**config.mk**
```make
export PLATFORM = ihp-sg13g2
export DESIGN_NAME = vga_pattern_sched
export DESIGN_NICKNAME = d
export VERILOG_FILES = /design/src/rtl/vga_sched_pkg.sv /design/src/rtl/vga_frame_tick.sv /design/src/rtl/vga_pattern_sched.sv
export SDC_FILE = /design/constraint.sdc
export NUM_CORES = 1
export LEC_CHECK = 0
export ABC_AREA = 1
export BUFFER_PORTS_ARGS = -buffer_cell sg13g2_buf_1
export CAP_MARGIN = 10
export CELL_PAD_IN_SITES_DETAIL_PLACEMENT = 0
export CELL_PAD_IN_SITES_GLOBAL_PLACEMENT = 2
export CORE_ASPECT_RATIO = 2
export CORE_MARGIN = 20
export CORE_UTILIZATION = 32
export DETAILED_ROUTE_END_ITERATION = 8
export PLACE_DENSITY = 0.81
export SYNTH_ARGS = -nofsm -noshare
export SYNTH_HDL_FRONTEND = slang
export SYNTH_SLANG_ARGS = --single-unit
```
**constraint.sdc**
```tcl
create_clock -name i_clk -period 1.25 [get_ports i_clk]
set_input_delay 0.25 -clock i_clk [delete_from_list [all_inputs] [get_ports i_clk]]
set_output_delay 0.25 -clock i_clk [all_outputs]
set_load 0.005 [all_outputs]
```
**src/rtl/vga_sched_pkg.sv**
```systemverilog
// Shared types and index arithmetic for the VGA pattern scheduler.
package vga_sched_pkg;

  typedef enum logic [1:0] {
    StIdle,
    StRun,
    StPause
  } sched_state_e;

  typedef enum logic [1:0] {
    ReqNone,
    ReqNext,
    ReqPrev
  } req_e;

  // Step a pattern index by one in the requested direction, wrapping inside 0..num_pat-1.
  function automatic int unsigned pat_step(input int unsigned idx, input req_e req,
                                           input int unsigned num_pat);
    int unsigned res;
    res = idx;
    case (req)
      ReqNext: res = (idx == num_pat - 32'd1) ? 32'd0 : idx + 32'd1;
      ReqPrev: res = (idx == 32'd0) ? num_pat - 32'd1 : idx - 32'd1;
      default: res = idx;
    endcase
    return res;
  endfunction

endpackage

```
**src/rtl/vga_frame_tick.sv**
```systemverilog
// Frame-start detector: registers vsync, normalises its polarity and emits a one-cycle
// frame_tick on each inactive->active transition; also keeps the free-running frame count.
module vga_frame_tick #(
  parameter int unsigned VS_ACTIVE_LOW = 1,
  parameter int unsigned FCNT_W        = 16
) (
  input  logic              i_clk,
  input  logic              i_rst,
  input  logic              i_vsync,
  output logic              o_frame_tick,
  output logic [FCNT_W-1:0] o_frame_cnt
);

  logic              w_vs_act;
  logic              r_vs_act;
  logic              r_vs_prev;
  logic [FCNT_W-1:0] r_fcnt;

  assign w_vs_act = (VS_ACTIVE_LOW != 0) ? ~i_vsync : i_vsync;

  always_ff @(posedge i_clk or posedge i_rst) begin
    if (i_rst) begin
      r_vs_act  <= 1'b0;
      r_vs_prev <= 1'b0;
      r_fcnt    <= '0;
    end else begin
      r_vs_act  <= w_vs_act;
      r_vs_prev <= r_vs_act;
      if (o_frame_tick) begin
        r_fcnt <= r_fcnt + FCNT_W'(1);
      end
    end
  end

  assign o_frame_tick = r_vs_act & ~r_vs_prev;
  assign o_frame_cnt  = r_fcnt;

endmodule

```
**src/rtl/vga_pattern_sched.sv**
```systemverilog
// Frame-synchronous test-pattern scheduler: auto-advance, next/prev/pause keys, all changes
// applied at frame boundaries. Define VGA_SCHED_BLANK_EN to insert a blank frame before each change.
module vga_pattern_sched
  import vga_sched_pkg::*;
#(
  parameter int unsigned NUM_PAT       = 8,
  parameter int unsigned PAT_W         = 3,
  parameter int unsigned DWELL_FRAMES  = 120,
  parameter int unsigned VS_ACTIVE_LOW = 1,
  parameter int unsigned FCNT_W        = 16
) (
  input  logic              i_clk,
  input  logic              i_rst,
  input  logic              i_vsync,
  input  logic              i_key_next,
  input  logic              i_key_prev,
  input  logic              i_key_pause,
  output logic [PAT_W-1:0]  o_pattern_sel,
  output logic              o_pat_update,
  output logic              o_paused,
  output logic              o_sched_active,
  output logic              o_pattern_blank,
  output logic [FCNT_W-1:0] o_frame_cnt
);

  localparam int unsigned DWELL_W = (DWELL_FRAMES > 1) ? $clog2(DWELL_FRAMES) : 1;

  logic               w_tick;
  sched_state_e       r_state, w_state_nxt;
  logic [PAT_W-1:0]   r_sel, w_sel_nxt, w_tgt;
  logic               r_upd, w_upd_nxt;
  logic               r_paused, w_paused_nxt;
  logic               r_active, w_active_nxt;
  logic [DWELL_W-1:0] r_dwell, w_dwell_nxt;
  req_e               r_pend, w_pend_nxt;
  logic               w_change;

  vga_frame_tick #(
    .VS_ACTIVE_LOW (VS_ACTIVE_LOW),
    .FCNT_W        (FCNT_W)
  ) u_frame_tick (
    .i_clk        (i_clk),
    .i_rst        (i_rst),
    .i_vsync      (i_vsync),
    .o_frame_tick (w_tick),
    .o_frame_cnt  (o_frame_cnt)
  );

`ifdef VGA_SCHED_BLANK_EN
  logic             r_blank, w_blank_nxt;
  logic [PAT_W-1:0] r_tgt, w_tgt_nxt;
`endif

  always_comb begin
    w_state_nxt  = r_state;
    w_sel_nxt    = r_sel;
    w_upd_nxt    = 1'b0;
    w_paused_nxt = r_paused;
    w_active_nxt = r_active;
    w_dwell_nxt  = r_dwell;
    w_pend_nxt   = r_pend;
    w_change     = 1'b0;
    w_tgt        = r_sel;
`ifdef VGA_SCHED_BLANK_EN
    w_blank_nxt  = r_blank;
    w_tgt_nxt    = r_tgt;
`endif

    if (r_state != StIdle && i_key_pause) begin
      w_paused_nxt = ~r_paused;
    end

    case (r_state)
      StIdle: begin
        // First boundary only arms the scheduler; latched requests wait for the next one.
        if (w_tick) begin
          w_state_nxt  = StRun;
          w_active_nxt = 1'b1;
          w_upd_nxt    = 1'b1;
        end
      end
      StRun, StPause: begin
        if (w_tick) begin
`ifdef VGA_SCHED_BLANK_EN
          if (r_blank) begin
            w_sel_nxt   = r_tgt;
            w_upd_nxt   = 1'b1;
            w_blank_nxt = 1'b0;
          end else
`endif
          if (r_pend != ReqNone) begin
            w_tgt      = PAT_W'(pat_step(32'(r_sel), r_pend, NUM_PAT));
            w_change   = 1'b1;
            w_pend_nxt = ReqNone;
            if (r_state == StRun) begin
              w_dwell_nxt = '0;
            end
          end else if (r_state == StRun) begin
            if (r_dwell == DWELL_W'(DWELL_FRAMES - 1)) begin
              w_tgt       = PAT_W'(pat_step(32'(r_sel), ReqNext, NUM_PAT));
              w_change    = 1'b1;
              w_dwell_nxt = '0;
            end else begin
              w_dwell_nxt = r_dwell + DWELL_W'(1);
            end
          end
        end
        w_state_nxt = w_paused_nxt ? StPause : StRun;
      end
      default: w_state_nxt = StIdle;
    endcase

    // A key in the tick cycle lands after the tick has consumed pending.
    if (i_key_next ^ i_key_prev) begin
      w_pend_nxt = i_key_next ? ReqNext : ReqPrev;
    end

    if (w_change) begin
`ifdef VGA_SCHED_BLANK_EN
      w_blank_nxt = 1'b1;
      w_tgt_nxt   = w_tgt;
`else
      w_sel_nxt   = w_tgt;
      w_upd_nxt   = 1'b1;
`endif
    end
  end

  always_ff @(posedge i_clk or posedge i_rst) begin
    if (i_rst) begin
      r_state  <= StIdle;
      r_sel    <= '0;
      r_upd    <= 1'b0;
      r_paused <= 1'b0;
      r_active <= 1'b0;
      r_dwell  <= '0;
      r_pend   <= ReqNone;
    end else begin
      r_state  <= w_state_nxt;
      r_sel    <= w_sel_nxt;
      r_upd    <= w_upd_nxt;
      r_paused <= w_paused_nxt;
      r_active <= w_active_nxt;
      r_dwell  <= w_dwell_nxt;
      r_pend   <= w_pend_nxt;
    end
  end

`ifdef VGA_SCHED_BLANK_EN
  always_ff @(posedge i_clk or posedge i_rst) begin
    if (i_rst) begin
      r_blank <= 1'b0;
      r_tgt   <= '0;
    end else begin
      r_blank <= w_blank_nxt;
      r_tgt   <= w_tgt_nxt;
    end
  end

  assign o_pattern_blank = r_blank;
`else
  assign o_pattern_blank = 1'b0;
`endif

  assign o_pattern_sel  = r_sel;
  assign o_pat_update   = r_upd;
  assign o_paused       = r_paused;
  assign o_sched_active = r_active;

endmodule

```
==> impl_metrics.sql, run 1 <==
INSERT INTO impl_metrics (metric_group, metric, value, unit) VALUES
('placement', 'hpwl', '3.583', 'mm'),
('clock_tree', 'ctsHtreeMaxLevel', '3', ''),
('clock_tree', 'cts_tree', 'built', ''),
('die', 'io_pins', '29', ''),
('die', 'initial_utilization', '0.3348', ''),
('final_layout', 'num_antenna_cells', '0', ''),
('synth', 'synth_seq_area_share', '0.6015', ''),
('routing', 'post_drt_wl_per_cell', '22.10', 'um'),
('synth', 'yosysTopAreaCellShare', '0.6015', ''),
('worst_setup_path', 'crit_path_category', 'register to register', ''),
('final_layout', 'layout.nets', '213', ''),
('timing', 'hold_violations', '0', ''),
('worst_setup_path', 'critical_path.endpoint_type', 'register', ''),
('timing', 'setup_violations', '0', ''),
('synth', 'synthesis.area_per_instance', '18.27', 'um2'),
('synth', 'synthMostInstantiatedCell', 'sg13g2_dfrbpq_1', ''),
('hold_path', 'holdCritPathClass', 'input pin to register', ''),
('power', 'ir_drop', '3.058', 'mV'),
('synth', 'synthCells', '156', ''),
('timing', 'worst_pin_slew', '0.2920', 'ns'),
('timing', 'unrepaired_setup_endpoints_after_global_routing', 'no', ''),
('worst_setup_path', 'worst_setup_path_start_kind', 'register', ''),
('clock_tree', 'cts.path.max_buffers', '2', ''),
('clock_tree', 'root_buffer', 'sg13g2_buf_4', ''),
('die', 'num_rows', '34', ''),
('global_route', 'global_route.usage.metal4', '0', ''),
('die', 'tap-cell-count', '0', ''),
('power', 'power_density', '896.6', 'nW/um2'),
('global_route', 'antenna_found_initial', '0', ''),
('timing', 'drv_fanout', '0', ''),
('synth', 'synth_top_cells_by_count', '35 x sg13g2_dfrbpq_1, 16 x sg13g2_inv_1, 16 x sg13g2_nand2_1', ''),
('final_layout', 'drive_gt1_frac', '0.1286', ''),
('worst_setup_path', 'worst_ep_arrival_time', '1.24', 'ns'),
('routing', 'drt_drc_violations_left', '0', ''),
('clock_tree', 'clock-sinks', '35', ''),
('timing', 'slew-limit-headroom', '0.8835', ''),
('placement', 'port-buffer-count', '27', ''),
('power', 'totalPowerFinal', '2.989', 'mW'),
('run', 'max_cap_violations', '0', ''),
('power', 'p_leak', '332.0', 'nW'),
('timing', 'maxSlewViolCount', '0', ''),
('routing', 'final_antenna_net_count', '0', ''),
('routing', 'post_drt_via_cell_ratio', '5.281', ''),
('timing', 'finalCritPeriodShare', '0.9037', ''),
('routing', 'routed_wl', '4.641', 'mm'),
('run_status', 'status', 'complete, no violations', ''),
('synth', 'synth.distinct_cells', '25', ''),
('synth', 'synthesis.yosys.warnings', '1', ''),
('synth', 'netlist.top_cell.by_area', 'sg13g2_dfrbpq_1', ''),
('global_route', 'gr_overflow_total', '0', ''),
('clock_tree', 'insertion_delay', '0.23', 'ns'),
('die', 'dieWidth', '106.7', 'um'),
('timing', 'fin_setup_tns', '0', 'ns'),
('synth', 'syn_nets', '162', ''),
('die', 'die_y', '173.5', 'um'),
('final_layout', 'areaGrowthSynthToFinish', '16.93', '%'),
('routing', 'drt_first_iter_violations', '45', ''),
('synth', 'ys_ff_latch', '35', ''),
('synth', 'post_synth_instance_area', '2850', 'um2'),
('timing', 'timing.final.crit_period', '1.130', 'ns'),
('timing', 'clock-skew-final', '0.006600', 'ns'),
('routing', 'drt_first_pass_iters', '4', ''),
('synth', 'synth_ff_type', 'sg13g2_dfrbpq_1', ''),
('global_route', 'grt_pass1_wl', '7.365', 'mm'),
('worst_setup_path', 'crit_path_max_fanout', '4', ''),
('clock_tree', 'ctsHoldBuffers', '0', ''),
('global_route', 'busiest_layer', 'Metal2', ''),
('global_route', 'globalRoutemetal2Util', '0.1088', ''),
('die', 'dieArea', '18520', 'um2'),
('die', 'standard_cell_core_area', '8513', 'um2'),
('worst_setup_path', 'worstPathRequired', '1.36', 'ns'),
('clock_tree', 'clk_pin_slew_worst_paths', '0.04', 'ns'),
('routing', 'detailroute.via_count', '1109', ''),
('global_route', 'metal3_track_utilization_from_global_routing', '0.04926', ''),
('global_route', 'maximum_number_of_pins_on_one_net_before_global_route_repair', '9', ''),
('synth', 'synth_top_cells_by_area', 'sg13g2_dfrbpq_1 60%, sg13g2_xnor2_1 5.1%, sg13g2_xor2_1 4.6%, sg13g2_nand2_1 4.1%, sg13g2_nor2_1 3.8%', ''),
('global_route', 'grt.total_usage', '0.03803', ''),
('timing', 'max_freq', '885.3', 'MHz'),
('global_route', 'grt_pass1_vias', '1170', ''),
('clock_tree', 'numCtsBuffers', '9', ''),
('placement', 'gp_congestion', '0.4611', '');
flip-flops by register name, summed over array words and instances (netlist names):
register,count
o_pattern_sel,3
o_paused,1
r_dwell,7
r_pend,2
o_pat_update,1
u_frame_tick.r_vs_prev,1
o_sched_active,1
u_frame_tick.r_vs_act,1
u_frame_tick.o_frame_cnt,16
r_state,2
area by class of cell:
| cell class | instances | area (um2) |
|---|---|---|
| fill | 565 | 5180 |
| sequential | 35 | 1716 |
| multi-input combinational | 101 | 1031 |
| timing repair buffer | 41 | 315.7 |
| clock buffer | 9 | 130.6 |
| inverter | 18 | 105.2 |
| clock inverter | 5 | 27.22 |
| tie | 1 | 7.258 |
final timing paths:
check	startpoint	slack (ns)	to	cells past startpoint
max in group asynchronous	i_rst	0.55	u_frame_tick.o_frame_cnt[11]$_DFFE_PP0P_	4
min in group asynchronous	i_rst	0.36	u_frame_tick.r_vs_prev$_DFF_PP0_	2
setup / recovery	u_frame_tick.o_frame_cnt[1]$_DFFE_PP0P_	0.12	u_frame_tick.o_frame_cnt[15]$_DFFE_PP0P_	8
setup reg to reg	u_frame_tick.o_frame_cnt[1]$_DFFE_PP0P_	0.12	u_frame_tick.o_frame_cnt[15]$_DFFE_PP0P_	8
hold / removal	i_vsync	0.13	u_frame_tick.r_vs_act$_DFF_PP0_	2
hold reg to reg	u_frame_tick.r_vs_act$_DFF_PP0_	0.22	u_frame_tick.r_vs_prev$_DFF_PP0_	0
cell families (layout without fill, tap and decap cells):
| group | after synthesis | after routing | synth area share |
|---|---|---|---|
| AOI/OAI and AO/OA | 17 | 17 | 0.05538 |
| xor gates and xnor gates | 19 | 19 | 0.09675 |
| buffers and inverters | 19 | 73 | 0.03947 |
| DFF | 35 | 35 | 0.6015 |
| other | 1 | 1 | 0.002546 |
| and+or+nand+nor | 65 | 65 | 0.2043 |
worst max-delay path, cell delays in order, from the launching register on:
cell and delay (ns):
sg13g2_dfrbpq_1 0.22, sg13g2_nand2_2 0.08, sg13g2_nor2_2 0.08, sg13g2_nand3_1 0.13, sg13g2_nor3_2 0.13, sg13g2_nand3_1 0.15
sg13g2_nor2b_2 0.09, sg13g2_nand3_1 0.08, sg13g2_nand2_1 0.05
per-stage QoR:
step           instances  area, um2  hold slack, ns  utilization  worst slack, ns
3_5_place_dp         192       3130          0.2143       0.3676          0.09307
2_1_floorplan        156       2850          0.1924            -           0.1847
4_1_cts              206       3288          0.1193       0.3862          0.07399
6_report             210       3333          0.1267       0.3915           0.1204
5_1_grt              210       3333          0.1135       0.3915         0.001097
3_3_place_gp         192       3130          0.2157       0.3676           0.1046
per-layer routing:
metal   routed length (um)  vias up  share of wire
Metal1                   -      631              -
Metal2                2909      474           0.63
Metal3                1710        4           0.37
Metal4                  21        0         0.0045
Metal5                   0        -              0
placed cells by master, fill, tap and decap left out, drive strengths merged:
master | Yosys | routed
buf | 1 | 50
dfrbpq | 35 | 35
inv | 18 | 23
nand2 | 20 | 20
nor2 | 16 | 16
o21ai | 11 | 11
xnor2 | 10 | 10
xor2 | 9 | 9
nor2b | 8 | 8
nand3 | 7 | 7
nor3 | 6 | 6
a21oi | 5 | 5
nand4 | 3 | 3
nand2b | 2 | 2
nor4 | 2 | 2
and2 | 1 | 1
a21o | 1 | 1
tielo | 1 | 1
power breakdown:
part           internal, mW  switching, mW
Clock                 0.275          0.273
Sequential             1.84          0.139
Combinational         0.227          0.239
Total                  2.34          0.651
timing repair:
item / in CTS / in global routing
endpoints found under the setup margin: 0 / 2
setup buffers: 0 / 4
gates resized for setup: 0 / 3
Power figures use the tool's default switching activity.
==> inputs of run 2 (changes only) <==
Settings changed: ABC_AREA 1 to not set, REMOVE_ABC_BUFFERS set to 1, TNS_END_PERCENT set to 20.
==> impl_metrics.sql, run 2 <==
INSERT INTO impl_metrics (metric_group, metric, value, unit) VALUES
('routing', 'drt_drc_violations_left', '0', ''),
('die', 'num_rows', '35', ''),
('routing', 'drt_first_iter_violations', '83', ''),
('routing', 'drt_first_pass_iters', '4', ''),
('final_layout', 'finish.utilization', '0.3824', ''),
('run', 'max_cap_violations', '0', ''),
('timing', 'finalCritPeriodShare', '0.9267', ''),
('final_layout', 'layout.cells.most_common', 'sg13g2_buf_1', ''),
('timing', 'clock-skew-final', '0.009394', 'ns'),
('synth', 'synth_ff_type', 'sg13g2_dfrbpq_1', ''),
('timing', 'drv_fanout', '0', ''),
('synth', 'synthesis.yosys.warnings', '1', ''),
('timing', 'hold-worst-slack', '0.1271', 'ns'),
('worst_setup_path', 'critical_path.endpoint_type', 'register', ''),
('timing', 'timing.final.crit_period', '1.158', 'ns'),
('timing', 'setup_violations', '0', ''),
('global_route', 'antenna_found_initial', '0', ''),
('clock_tree', 'ctsHtreeMaxLevel', '3', ''),
('worst_setup_path', 'cp_slowest_cell', 'sg13g2_dfrbpq_1', ''),
('global_route', 'maximum_number_of_pins_on_one_net_before_global_route_repair', '9', ''),
('clock_tree', 'clock-sinks', '35', ''),
('worst_setup_path', 'timing.critical_path.cells', 'and4_1, nand4_1, nor3_2, nand4_1, xnor2_1', ''),
('clock_tree', 'insertion_delay', '0.23', 'ns'),
('timing', 'slew-limit-headroom', '0.9137', ''),
('synth', 'synth.distinct_cells', '26', ''),
('final_layout', 'layout.nets', '216', ''),
('routing', 'routed_wl', '5.285', 'mm'),
('final_layout', 'largest_reg_flops', '16', ''),
('placement', 'hpwl', '4.113', 'mm'),
('global_route', 'gr_overflow_total', '0', ''),
('synth', 'synthCells', '157', ''),
('timing', 'max_freq', '863.3', 'MHz'),
('global_route', 'grt.total_usage', '0.04297', ''),
('timing', 'timing.final.ws_setup', '0.09165', 'ns'),
('synth', 'yosysTopAreaCellShare', '0.5873', ''),
('timing', 'fin_setup_tns', '0', 'ns'),
('timing', 'worst_pin_slew', '0.2164', 'ns'),
('placement', 'port-buffer-count', '27', ''),
('power', 'totalPowerFinal', '2.989', 'mW'),
('worst_setup_path', 'worst_path_most_repeated_cell', 'sg13g2_nand4_1', ''),
('die', 'standard_cell_core_area', '8891', 'um2'),
('clock_tree', 'cts_tree', 'built', ''),
('final_layout', 'layout.cells.non_filler', '213', ''),
('hold_path', 'holdCritPathClass', 'input pin to register', ''),
('worst_setup_path', 'crit_path_max_fanout', '4', ''),
('worst_setup_path', 'worstPathRequired', '1.35', 'ns'),
('global_route', 'grt_pass1_vias', '1253', ''),
('power', 'power_switching_share', '0.2249', ''),
('die', 'dieWidth', '107.5', 'um'),
('clock_tree', 'clk_pin_slew_worst_paths', '0.04', 'ns'),
('power', 'p_leak', '349.9', 'nW'),
('die', 'io_pins', '29', ''),
('worst_setup_path', 'family_with_the_most_delay_on_the_worst_path', 'simple AND/OR/NAND/NOR gates', ''),
('routing', 'post_drt_wl_per_cell', '24.81', 'um'),
('worst_setup_path', 'worst_setup_path_start_kind', 'register', ''),
('power', 'internal_power', '2.317', 'mW'),
('final_layout', 'areaGrowthSynthToFinish', '16.47', '%'),
('clock_tree', 'post-cts-setup-buffers', '0', ''),
('die', 'tap-cell-count', '0', ''),
('power', 'p_comb_frac', '0.167', ''),
('clock_tree', 'root_buffer', 'sg13g2_buf_4', ''),
('clock_tree', 'numCtsBuffers', '9', ''),
('worst_setup_path', 'timing.critical_path.buf_inv', '0', ''),
('timing', 'maxSlewViolCount', '0', ''),
('global_route', 'grt_pass1_wl', '8.337', 'mm'),
('final_layout', 'final_area', '3400', 'um2'),
('power', 'clock_power_share', '0.183', ''),
('worst_setup_path', 'crit_path_category', 'register to register', ''),
('routing', 'final_antenna_net_count', '0', ''),
('timing', 'hold_violations', '0', ''),
('placement', 'postPlaceCellArea', '3235', 'um2'),
('synth', 'post_synth_instance_area', '2919', 'um2'),
('clock_tree', 'cts.path.max_buffers', '2', ''),
('power', 'seq_power_share', '0.650', ''),
('final_layout', 'drive_gt1_frac', '0.07042', ''),
('synth', 'synth_seq_area_share', '0.5873', ''),
('run_status', 'status', 'complete, no violations', ''),
('die', 'dieArea', '18830', 'um2'),
('timing', 'unrepaired_setup_endpoints_after_global_routing', 'no', ''),
('synth', 'synthesis.area_per_instance', '18.59', 'um2'),
('worst_setup_path', 'critical-path-max-stage-delay', '0.22', 'ns'),
('synth', 'synth_top_cells_by_count', '35 x sg13g2_dfrbpq_1, 16 x sg13g2_o21ai_1, 14 x sg13g2_xnor2_1', ''),
('die', 'initial_utilization', '0.3284', ''),
('placement', 'gp_congestion', '0.4621', ''),
('final_layout', 'num_antenna_cells', '0', ''),
('synth', 'synthMostInstantiatedCell', 'sg13g2_dfrbpq_1', ''),
('clock_tree', 'cts.repair.resized', '0', ''),
('worst_setup_path', 'worst_ep_arrival_time', '1.26', 'ns'),
('routing', 'detailroute.via_count', '1203', ''),
('power', 'netsw', '0.6721', 'mW'),
('synth', 'ys_ff_latch', '35', ''),
('final_layout', 'layout_common_cells', '42 x sg13g2_buf_1, 35 x sg13g2_dfrbpq_1, 16 x sg13g2_o21ai_1', ''),
('power', 'power_density', '879.1', 'nW/um2'),
('clock_tree', 'ctsHoldBuffers', '0', ''),
('die', 'die_y', '175.1', 'um'),
('placement', 'dp_worst_setup_slack', '0.07550', 'ns'),
('synth', 'netlist.top_cell.by_area', 'sg13g2_dfrbpq_1', ''),
('placement', 'post_place_cells', '198', ''),
('power', 'ir_drop', '8.432', 'mV'),
('synth', 'synth_top_cells_by_area', 'sg13g2_dfrbpq_1 59%, sg13g2_xnor2_1 7.0%, sg13g2_o21ai_1 5.0%, sg13g2_xor2_1 3.5%, sg13g2_nor2_1 3.2%', ''),
('routing', 'post_drt_via_cell_ratio', '5.648', '');
## run 2: cells by family after synthesis
logic type,count (synthesis),synth area share
AOI/OAI and AO/OA,24,0.07519
xor gates and xnor gates,21,0.1044
buffers and inverters,12,0.02486
DFF,35,0.5873
muxes,2,0.01243
other,1,0.002486
and+or+nand+nor,62,0.1933
## run 2: path summary, 6_finish.rpt
| check | startpoint | end | slack [ns] | cells after the start |
|---|---|---|---|---|
| max reg2reg | u_frame_tick.o_frame_cnt[4]$_DFFE_PP0P_ | u_frame_tick.o_frame_cnt[15]$_DFFE_PP0P_ | 0.09 | 5 |
| min in group asynchronous | i_rst | r_dwell[0]$_DFFE_PP0P_ | 0.36 | 2 |
| max in group asynchronous | i_rst | o_sched_active$_DFFE_PP0P_ | 0.57 | 4 |
| max | u_frame_tick.o_frame_cnt[4]$_DFFE_PP0P_ | u_frame_tick.o_frame_cnt[15]$_DFFE_PP0P_ | 0.09 | 5 |
| min reg2reg | u_frame_tick.r_vs_act$_DFF_PP0_ | u_frame_tick.r_vs_prev$_DFF_PP0_ | 0.24 | 0 |
| min | i_vsync | u_frame_tick.r_vs_act$_DFF_PP0_ | 0.13 | 2 |
## run 2: layout make-up
cell class                      instances  area, um2
Fill cell                             604       5490
Sequential cell                        35       1715
Multi-Input combinational cell        109       1125
Timing Repair Buffer                   45      346.6
Clock buffer                            9      130.6
Inverter                                9      48.99
Clock inverter                          5      27.22
Tie cell                                1      7.258
## run 2: metal layers
layer | wire length (um) | GRT usage | part of all wire | vias up
Metal1 | - | - | - | 666
Metal2 | 3352 | 0.1270 | 0.63 | 529
Metal3 | 1895 | 0.05230 | 0.36 | 8
Metal4 | 36 | 0 | 0.0068 | 0
Metal5 | 0 | 0 | 0 | -
## run 2: power by group through the flow
stage | registers [mW] | clock network [mW] | logic (mW)
4_1_cts | 1.95 | 0.557 | 0.511
5_1_grt | 1.97 | 0.614 | 0.563
2_1_floorplan | 1.96 | 0 | 0.260
3_5_place_dp | 1.96 | 0 | 0.511
3_3_place_gp | 1.96 | 0 | 0.506
6_report | 1.94 | 0.546 | 0.500
==> inputs of run 3 (changes only) <==
Settings changed: CELL_PAD_IN_SITES_DETAIL_PLACEMENT 0 to 1.
==> impl_metrics.sql, run 3 (synthesis results as in run 2) <==
INSERT INTO impl_metrics (metric_group, metric, value, unit) VALUES
('run_status', 'status', 'complete, no violations', ''),
('placement', 'hpwl', '4.370', 'mm'),
('hold_path', 'holdCritPathClass', 'input pin to register', ''),
('power', 'p_comb_frac', '0.173', ''),
('global_route', 'gr_overflow_total', '0', ''),
('global_route', 'maximum_number_of_pins_on_one_net_before_global_route_repair', '9', ''),
('worst_setup_path', 'worstPathRequired', '1.35', 'ns'),
('clock_tree', 'ctsHtreeMaxLevel', '3', ''),
('routing', 'drt_first_iter_violations', '45', ''),
('routing', 'post_drt_wl_per_cell', '25.63', 'um'),
('timing', 'max_freq', '877.6', 'MHz'),
('routing', 'detailroute.via_count', '1205', ''),
('power', 'clock_power_share', '0.180', ''),
('timing', 'clock-skew-final', '0.007442', 'ns'),
('power', 'netsw', '0.6819', 'mW'),
('global_route', 'grt_pass1_vias', '1291', ''),
('timing', 'maxSlewViolCount', '0', ''),
('final_layout', 'final.fill_count', '640', ''),
('timing', 'worst_pin_slew', '0.2295', 'ns'),
('die', 'standard_cell_core_area', '8891', 'um2'),
('power', 'seq_power_share', '0.647', ''),
('run', 'max_cap_violations', '0', ''),
('final_layout', 'finish.utilization', '0.3841', ''),
('clock_tree', 'numCtsBuffers', '9', ''),
('power', 'power_density', '879.8', 'nW/um2'),
('final_layout', 'drive_gt1_frac', '0.07477', ''),
('final_layout', 'num_antenna_cells', '0', ''),
('power', 'internal_power', '2.322', 'mW'),
('timing', 'timing.final.crit_period', '1.139', 'ns'),
('placement', 'port-buffer-count', '27', ''),
('timing', 'fin_setup_tns', '0', 'ns'),
('final_layout', 'largest_reg_flops', '16', ''),
('die', 'tap-cell-count', '0', ''),
('global_route', 'grt.total_usage', '0.04426', ''),
('die', 'io_pins', '29', ''),
('final_layout', 'areaGrowthSynthToFinish', '16.97', '%'),
('clock_tree', 'cts.path.max_buffers', '2', ''),
('timing', 'setup_violations', '0', ''),
('worst_setup_path', 'critical_path.endpoint_type', 'register', ''),
('clock_tree', 'ctsHoldBuffers', '0', ''),
('global_route', 'grt_pass1_wl', '8.640', 'mm'),
('power', 'p_leak', '337.0', 'nW'),
('worst_setup_path', 'worst_ep_arrival_time', '1.24', 'ns'),
('routing', 'drt_first_pass_iters', '4', ''),
('timing', 'unrepaired_setup_endpoints_after_global_routing', 'no', ''),
('final_layout', 'layout_common_cells', '43 x sg13g2_buf_1, 35 x sg13g2_dfrbpq_1, 16 x sg13g2_o21ai_1', ''),
('global_route', 'antenna_found_initial', '0', ''),
('placement', 'gp_congestion', '0.4621', ''),
('timing', 'finalCritPeriodShare', '0.9115', ''),
('clock_tree', 'clk_pin_slew_worst_paths', '0.04', 'ns'),
('power', 'ir_drop', '4.582', 'mV'),
('clock_tree', 'clock-sinks', '35', ''),
('die', 'dieArea', '18830', 'um2'),
('timing', 'drv_fanout', '0', ''),
('routing', 'drt_drc_violations_left', '0', ''),
('clock_tree', 'insertion_delay', '0.23', 'ns'),
('routing', 'post_drt_via_cell_ratio', '5.631', ''),
('power', 'power_switching_share', '0.2270', ''),
('routing', 'routed_wl', '5.485', 'mm'),
('clock_tree', 'cts_tree', 'built', ''),
('timing', 'slew-limit-headroom', '0.9085', ''),
('timing', 'hold_violations', '0', ''),
('worst_setup_path', 'crit_path_max_fanout', '6', ''),
('routing', 'final_antenna_net_count', '0', ''),
('die', 'num_rows', '35', ''),
('worst_setup_path', 'worst_setup_path_start_kind', 'register', ''),
('worst_setup_path', 'crit_path_category', 'register to register', ''),
('die', 'initial_utilization', '0.3284', ''),
('final_layout', 'layout.nets', '217', ''),
('clock_tree', 'root_buffer', 'sg13g2_buf_4', ''),
('final_layout', 'layout.cells.most_common', 'sg13g2_buf_1', ''),
('die', 'die_y', '175.1', 'um'),
('die', 'dieWidth', '107.5', 'um');
run 3: cell count changes in the layout (fill, tap and decap cells not counted), sizes merged:
cell  before  now
buf       54   55
run 3: stage by stage:
stage | cells | power, mW | cell area [um2] | setup WS (ns) | hold slack (ns)
6_report | 214 | 3.004 | 3415 | 0.1106 | 0.1278
5_1_grt | 214 | 3.166 | 3415 | 0.004973 | 0.1084
2_1_floorplan | 154 | 2.224 | 2896 | 0.09449 | 0.2022
4_1_cts | 212 | 3.025 | 3393 | 0.07074 | 0.1265
3_5_place_dp | 198 | 2.485 | 3235 | 0.07351 | 0.2335
3_3_place_gp | 198 | 2.464 | 3235 | 0.1133 | 0.2312
run 3: power groups by stage:
stage	clock (mW)	sequential [mW]	combinational, mW
after global routing	0.611	1.96	0.591
final	0.540	1.94	0.521
after CTS	0.554	1.95	0.525
after global placement	0	1.96	0.506
after detailed placement	0	1.96	0.522
after floorplan	0	1.96	0.260
run 3: final timing paths:
| check | from | slack, ns | endpoint | cells after the start |
|---|---|---|---|---|
| worst max-delay path | r_dwell[1]$_DFFE_PP0P_ | 0.11 | o_pattern_sel[1]$_DFFE_PP0P_ | 6 |
| worst min-delay path | i_vsync | 0.13 | u_frame_tick.r_vs_act$_DFF_PP0_ | 2 |
| worst max register to register | r_dwell[1]$_DFFE_PP0P_ | 0.11 | o_pattern_sel[1]$_DFFE_PP0P_ | 6 |
| worst min register to register | u_frame_tick.r_vs_act$_DFF_PP0_ | 0.24 | u_frame_tick.r_vs_prev$_DFF_PP0_ | 0 |
| max in group asynchronous | i_rst | 0.57 | u_frame_tick.o_frame_cnt[2]$_DFFE_PP0P_ | 4 |
| min in group asynchronous | i_rst | 0.37 | r_dwell[0]$_DFFE_PP0P_ | 2 |
run 3: area by class of cell:
type	instances	area [um2]	area share
multi-input cells	109	1132	0.3316
inverters	9	48.99	0.01435
tie cells	1	7.258	0.002125
flip-flops and latches	35	1715	0.5021
clock inverters	5	27.22	0.007970
clock buffers	9	130.6	0.03826
repair buffers	46	353.8	0.1036
run 3: timing repair:
item                                    CTS  global route
setup buffers                             0             2
endpoints found under the hold margin     0             0
endpoints found under the setup margin    0             3
resized for setup                         0             1
run 3: routing by layer:
metal	up-vias	global-route usage	wire [um]
Metal1	671	-	-
Metal2	522	0.1293	3488
Metal3	12	0.05511	1951
Metal4	0	0	44
Metal5	-	0	0
run 3: worst max-delay path: stages (launching register included):
cell and delay, ns:
sg13g2_dfrbpq_1 0.24, sg13g2_nand3_1 0.15, sg13g2_nor4_2 0.19, sg13g2_o21ai_1 0.16, sg13g2_buf_1 0.10, sg13g2_nor2_1 0.08, sg13g2_xor2_1 0.10
